### src/rtl/serial_subtractor_pkg.sv
// Shared definitions for the bit-serial subtractor: FSM state encoding and default width.
package serial_subtractor_pkg;

   localparam int DEFAULT_WIDTH = 8;

   typedef enum logic {
      ST_IDLE  = 1'b0,
      ST_SHIFT = 1'b1
   } state_t;

endpackage

### src/rtl/serial_subtractor_full_subtractor_cell.sv
// One-bit full subtractor (x - y - bin) built from two half-subtractor stages.
module half_subtractor (
   input  logic x,
   input  logic y,
   output logic d,
   output logic b
);

   assign d = x ^ y;
   assign b = ~x & y;

endmodule

module full_subtractor_cell (
   input  logic x,
   input  logic y,
   input  logic bin,
   output logic d,
   output logic bout
);

   logic d1;
   logic b1;
   logic b2;

   half_subtractor u_hs_xy (
      .x (x),
      .y (y),
      .d (d1),
      .b (b1)
   );

   half_subtractor u_hs_bin (
      .x (d1),
      .y (bin),
      .d (d),
      .b (b2)
   );

   assign bout = b1 | b2;

endmodule

### src/rtl/serial_subtractor.sv
// Bit-serial a - b, LSB first, one bit per clk; result and final borrow published on done.
//
// state    | meaning
// ---------+-------------------------------------------------------------
// ST_IDLE  | waiting for start; diff/borrow_out hold the last result
// ST_SHIFT | one operand bit consumed per clock, borrow carried in br_q
module serial_subtractor
   import serial_subtractor_pkg::*;
#(
   parameter int WIDTH = DEFAULT_WIDTH
) (
   input  logic             clk,
   input  logic             rst,
   input  logic             start,
   input  logic [WIDTH-1:0] a,
   input  logic [WIDTH-1:0] b,
   output logic             busy,
   output logic             done,
   output logic [WIDTH-1:0] diff,
   output logic             borrow_out
);

   localparam int CNT_W = $clog2(WIDTH);

   state_t             state_q, state_d;
   logic [WIDTH-1:0]   sa_q, sa_d;
   logic [WIDTH-1:0]   sb_q, sb_d;
   logic [WIDTH-2:0]   res_q, res_d;
   logic               br_q, br_d;
   logic [CNT_W-1:0]   cnt_q, cnt_d;
   logic               done_q, done_d;
   logic [WIDTH-1:0]   diff_q, diff_d;
   logic               borrow_q, borrow_d;

   logic               cell_d;
   logic               cell_bout;
   logic [WIDTH-1:0]   res_next;

   full_subtractor_cell u_cell (
      .x    (sa_q[0]),
      .y    (sb_q[0]),
      .bin  (br_q),
      .d    (cell_d),
      .bout (cell_bout)
   );

   // The top WIDTH-1 bits of the shifted result live in res_q; the final bit
   // arrives straight from the cell on the completion edge.
   assign res_next = {cell_d, res_q};

   always_comb begin
      state_d  = state_q;
      sa_d     = sa_q;
      sb_d     = sb_q;
      res_d    = res_q;
      br_d     = br_q;
      cnt_d    = cnt_q;
      done_d   = 1'b0;
      diff_d   = diff_q;
      borrow_d = borrow_q;

      case (state_q)
         ST_IDLE: begin
            if (start) begin
               sa_d    = a;
               sb_d    = b;
               br_d    = 1'b0;
               cnt_d   = '0;
               state_d = ST_SHIFT;
            end
         end
         ST_SHIFT: begin
            res_d = res_next[WIDTH-1:1];
            sa_d  = {1'b0, sa_q[WIDTH-1:1]};
            sb_d  = {1'b0, sb_q[WIDTH-1:1]};
            br_d  = cell_bout;
            cnt_d = cnt_q + CNT_W'(1);
            if (cnt_q == CNT_W'(WIDTH - 1)) begin
               diff_d   = res_next;
               borrow_d = cell_bout;
               done_d   = 1'b1;
               state_d  = ST_IDLE;
            end
         end
         default: state_d = ST_IDLE;
      endcase
   end

   always_ff @(posedge clk or posedge rst) begin
      if (rst) begin
         state_q  <= ST_IDLE;
         sa_q     <= '0;
         sb_q     <= '0;
         res_q    <= '0;
         br_q     <= 1'b0;
         cnt_q    <= '0;
         done_q   <= 1'b0;
         diff_q   <= '0;
         borrow_q <= 1'b0;
      end else begin
         state_q  <= state_d;
         sa_q     <= sa_d;
         sb_q     <= sb_d;
         res_q    <= res_d;
         br_q     <= br_d;
         cnt_q    <= cnt_d;
         done_q   <= done_d;
         diff_q   <= diff_d;
         borrow_q <= borrow_d;
      end
   end

   assign busy       = (state_q == ST_SHIFT);
   assign done       = done_q;
   assign diff       = diff_q;
   assign borrow_out = borrow_q;

endmodule
### config.mk
export PLATFORM = asap7
export DESIGN_NAME = serial_subtractor
export DESIGN_NICKNAME = d
export VERILOG_FILES = /design/src/rtl/serial_subtractor_pkg.sv /design/src/rtl/serial_subtractor_full_subtractor_cell.sv /design/src/rtl/serial_subtractor.sv
export SDC_FILE = /design/constraint.sdc
export NUM_CORES = 1
export LEC_CHECK = 0
export BUFFER_PORTS_ARGS = -buffer_cell BUFx2_ASAP7_75t_R
export CORE_ASPECT_RATIO = 1.4
export CORE_MARGIN = 2
export CORE_UTILIZATION = 63
export CORNER = WC
export CTS_BUF_LIST = BUFx8_ASAP7_75t_R
export DETAILED_ROUTE_END_ITERATION = 10
export PLACE_DENSITY = 0.84
export SETUP_SLACK_MARGIN = 15.0
export SLEW_MARGIN = 20
export SYNTH_ARGS = -nofsm -noshare
export SYNTH_HDL_FRONTEND = slang
export SYNTH_SLANG_ARGS = --single-unit
### constraint.sdc
# times in ps, capacitances in fF
create_clock -name clk -period 940 [get_ports clk]
set_input_delay 94 -clock clk [delete_from_list [all_inputs] [get_ports clk]]
set_output_delay 94 -clock clk [all_outputs]
set_load 3 [all_outputs]
---- Word-level counts from Yosys, hierarchy flattened ----
Index checks and enable logic that the tools add are counted.
word-level totals
  flip-flop bits (word level) ............. 38
  bits of input ports ..................... 19
  output and inout bits ................... 11
  word-level logic and storage cells ...... 34
cells by class
  $add $sub $neg .......................... 1
  eq/ne operators ......................... 2
  multiplexer cells ....................... 13
  bitwise gates (word level) .............. 8
  reductions and logical operators ........ 1
operators by type and width
  cell                   count
  $pmux W8 S2            2
  $mux W8                2
  $pmux W3 S2            1
  $mux W1                5
  $pmux W1 S2            2
  $add A3 B1 Y3 const B  1
  $eq A3 B3 Y1 const B   1
  $mux W3                1
  $not A1 Y1             3
  $and A1 B1 Y1          2
  $ne A2 B2 Y1 const B   1
  $reduce_and A2 Y1      1
  $xor A1 B1 Y1          2
  $or A1 B1 Y1           1

---- Longest topological paths before layout ----
  depth in word-level cells ............... 5
  gate-level depth with buffers ........... 4
  depth with buffers taken out ............ 4

---- Hierarchy ----
Synthesis repeated with hierarchy kept, for this count alone.
unflattened totals
  cell total of the unflattened synthesis .. 172
  area, all modules ....................... 26.506 um^2
by module, submodules not included
  module                instances  cells an instance  area an instance (um^2)  sequential area each (um^2)
  serial_subtractor     1          165                25.719                   14.405
  half_subtractor       2          3                  0.306                    0.000
  full_subtractor_cell  1          1                  0.175                    0.000

---- Worst setup path after synthesis ----
No wires, ideal clock.
  path kind ............................... register -> register
  start ................................... reg cnt_q[0]
  end ..................................... reg diff_q[1], in the netlist diff[1]
  library setup time ...................... 34.3 ps
  arrival ................................. 274.6 ps
  data required time ...................... 905.7 ps
  setup slack ............................. 631.1 ps
  cell stages (with the launch flop) ...... 5
  buffers on the path ..................... 1
  period minus slack after synthesis ...... 308.9 ps
  cells stage by stage .................... DFFASRHQNx1 -> OR4x1 -> BUFx6f -> INVx6 -> OA21x2
between the ends
  longest elaborated chain between the ends .. 2
RTL lines
  element                             line                      text
  from (decl)                         serial_subtractor.sv:30   logic [CNT_W-1:0] cnt_q, cnt_d;
  from (signal assigned)              serial_subtractor.sv:106  cnt_q <= cnt_d;
  $eq A3 B3 Y1                        serial_subtractor.sv:78   if (cnt_q == CNT_W'(WIDTH - 1)) begin
  $reduce_and A2 Y1 (no source line)  -
  to (signal assigned)                serial_subtractor.sv:108  diff_q <= diff_d;
  to (decl)                           serial_subtractor.sv:32   logic [WIDTH-1:0] diff_q, diff_d;
Every way passes these cells.
A chain may end at the register's enable or synchronous reset.

---- Final worst setup path ----
  start ................................... reg state_q, in the netlist busy
  end ..................................... out busy
RTL lines
  element                 line                      text
  from (decl)             serial_subtractor.sv:25   state_t state_q, state_d;
  from (signal assigned)  serial_subtractor.sv:101  state_q <= state_d;
  to (decl)               serial_subtractor.sv:17   output logic busy,
No word-level cell between the ends.

==> results.py <==
metrics = {
    "route": {
        "firstDrtPassIters": 2,
        "vias_per_cell": 6.02,
        "wl_per_cell_um": 1.57,
        "route.vias.total": 1705,
        "drtIter0Drc": 82,
        "route.detailed.drc": 0,
        "drt_wl_total_um": 445,
        "postRouteAntennaNets": 0,
    },
    "sta": {
        "worst_pin_slew_ps": 195,
        "hold_viol": 0,
        "fin_skew_ps": 3.20,
        "period_needed_ps": 583,
        "setup_tns_ps": 0,
        "grt_setup_unrepaired": "no",
        "slew_headroom": 0.391,
        "whs_ps": 33.7,
        "fin_ws_ps": 357,
        "drv_slew": 0,
        "setup_viol": 0,
        "max_freq_mhz": 1710,
        "min_period_over_period": 0.620,
    },
    "setup_path": {
        "r2r-start": "busy",
        "crit_required_ps": 846,
        "ff2ff_path_depth": 4,
        "cp_cell_sequence": "BUFx2 -> INVx2 -> BUFx2",
        "crit_arrival_ps": 489,
        "reg2reg_slack_ps": 473,
        "crit_path_top_delay_cell": "DFFASRHQNx1",
        "timing.rr.end": "cnt_q[1]",
        "slowest_delay_ps": 150,
        "cp_common_cell": "BUFx2",
        "worst_setup_path_start_kind": "register",
        "end_kind": "output pin",
        "crit_type": "reg -> out",
        "path_max_fanout": 25,
    },
    "finish": {
        "final_nets": 248,
        "drive_above_1_share": 0.354,
        "fin_cells": 283,
        "synthToLayoutAreaGrowth_pct": 22.9,
        "antenna_cells": 0,
        "finish.instance_area_um2": 32.2,
    },
    "clock_tree": {
        "cts_buffer_depth": 2,
        "numCtsBuffers": 5,
        "post-cts-setup-buffer-count": 0,
        "cts_tree": "done",
        "cts_resized": 0,
        "clock_latency_ps": 67,
        "hold_buffers": 0,
        "h-tree-depth": 2,
        "clkTransAtPathRegs_ps": 22,
        "cts.sinks": 38,
        "cts-root-buf": "BUFx8",
    },
    "synth": {
        "synthTopCellsByArea": "DFFASRHQNx1 (55%), AOI21x1 (8.0%), NAND2x1 (7.7%), OA211x2 (7.1%), OA21x2 (5.1%)",
        "ys.flop_type": "DFFASRHQNx1",
        "synth-warning-count": 1,
        "synth-compound-area-share": 0.223,
        "ys_top_cells_by_count": "DFFASRHQNx1 (38), NAND2x1 (23), INVx1 (20), AOI21x1 (18), OA211x2 (16)",
        "netlist_instances": 164,
        "ys_async_sr_fraction": 1.00,
        "synth_top_area_frac": 0.550,
        "synth_comb_area_leader": "compound AO/OA/AOI/OAI gates",
        "synth_simple_gate_area_frac": 0.136,
        "syn_area_per_cell_um2": 0.160,
        "synth_cell_types": 22,
        "synth_fa_ha_area_frac": 0.00779,
        "synth_area_um2": 26.2,
        "synth_xor_xnor_area_share": 0.00612,
        "yosysTopAreaCell": "DFFASRHQNx1",
        "seq_area_frac_synth": 0.550,
        "yosysMostFrequentCell": "DFFASRHQNx1",
        "ys_ff_latch": 38,
    },
    "placement": {
        "post-place-ws_ps": 433,
        "io_buffers": 29,
        "place_inst": 273,
        "dp_hpwl_um": 334,
        "postPlaceCellArea_um2": 30.6,
        "gp_congestion": 0.528,
    },
    "die": {
        "std_cell_rows": 27,
        "pin_count": 30,
        "dieArea_um2": 110,
        "start_util": 0.672,
        "die_h_um": 11.6,
        "die_w_um": 9.45,
        "coreArea_um2": 39.0,
    },
    "pwr": {
        "power_leakage_uw": 0.284,
        "p_per_area_mw_per_mm2": 5810,
        "max-vdd-ir-drop_mv": 2.75,
    },
    "global_routing": {
        "gr-total-overflow": 0,
        "grt_pass1_vias": 1605,
        "grt_usage": 0.0504,
        "grt_pass1_wl_um": 723,
        "grt_max_degree": 39,
    },
    "run": {
        "cap_viol_max_count": 0,
    },
    "hold_path": {
        "worstHoldPathType": "in -> async",
    },
    "run_status": {
        "status": "completed",
    },
}
-- worst max path at each step --
stage,to,depth (start not counted),slack (ps),startpoint
global route,busy,3,335,busy
floorplan,diff[1],4,631,cnt_q[0]
CTS,busy,3,359,busy
finish,busy,3,357,busy
global placement,busy,3,443,busy
detailed placement,busy,3,433,busy
-- power breakdown --
| part | internal (uW) | switching, uW | leakage [uW] |
|---|---|---|---|
| clock network | 17.3 | 11.9 | 0.0209 |
| logic | 39.0 | 37.9 | 0.170 |
| registers | 65.8 | 14.9 | 0.0938 |
-- routing by layer --
layer,track usage,wire length [um],share of wire,up-vias
M1,-,-,-,621
M2,0.0950,143,0.32,957
M3,0.102,234,0.53,109
M4,0.0222,43,0.097,18
M5,0.0274,24,0.054,0
M6,0,0,0,0
M7,0,0,0,-
-- state kept, by name, indices dropped and copies added (netlist names) --
name,cells
cnt_q,3
busy,1
sa_q,8
res_q,7
diff,8
borrow_out,1
br_q,1
done,1
sb_q,8
-- cells in the final DEF, fill, tap and decap left out, types with 5 or more instances in the layout --
master and instances:
DFFASRHQNx1 38, TIEHIx1 38, BUFx2 30, NAND2x1 23, INVx1 19, AOI21x1 18, OA211x2 16, OA21x2 13
BUFx8 6, OR2x2 5
-- logic make-up (layout without fill, tap and decap cells) --
kind of cell / count (synthesis) / count (layout)
xor+xnor: 1 / 1
fa+ha+maj: 1 / 1
other cells: 1 / 38
simple gates: 38 / 38
buf+inv: 33 / 61
flops: 38 / 38
compound gates: 52 / 52
-- cell type report --
| cell class | count | area, um^2 |
|---|---|---|
| flip-flops and latches | 38 | 14.4 |
| multi-input cells | 92 | 9.78 |
| fillers | 175 | 6.78 |
| repair buffers | 32 | 2.60 |
| tie cells | 38 | 1.66 |
| well taps | 54 | 1.57 |
| clock buffers | 6 | 1.05 |
| inverters | 21 | 1.02 |
| clock inverters | 2 | 0.102 |
-- stage by stage --
step / power (uW) / utilization
CTS: 187 / 0.816
finish: 187 / 0.826
floorplan: 147 / -
detailed placement: 158 / 0.786
global route: 194 / 0.826
global placement: 156 / 0.786
-- worst max-delay path: cells and delay by family (launching register included) --
family | cells | cell delay [ps]
buffers and inverters | 3 | 265
DFF | 1 | 150
Note: power is estimated with default switching activity, not from simulation.
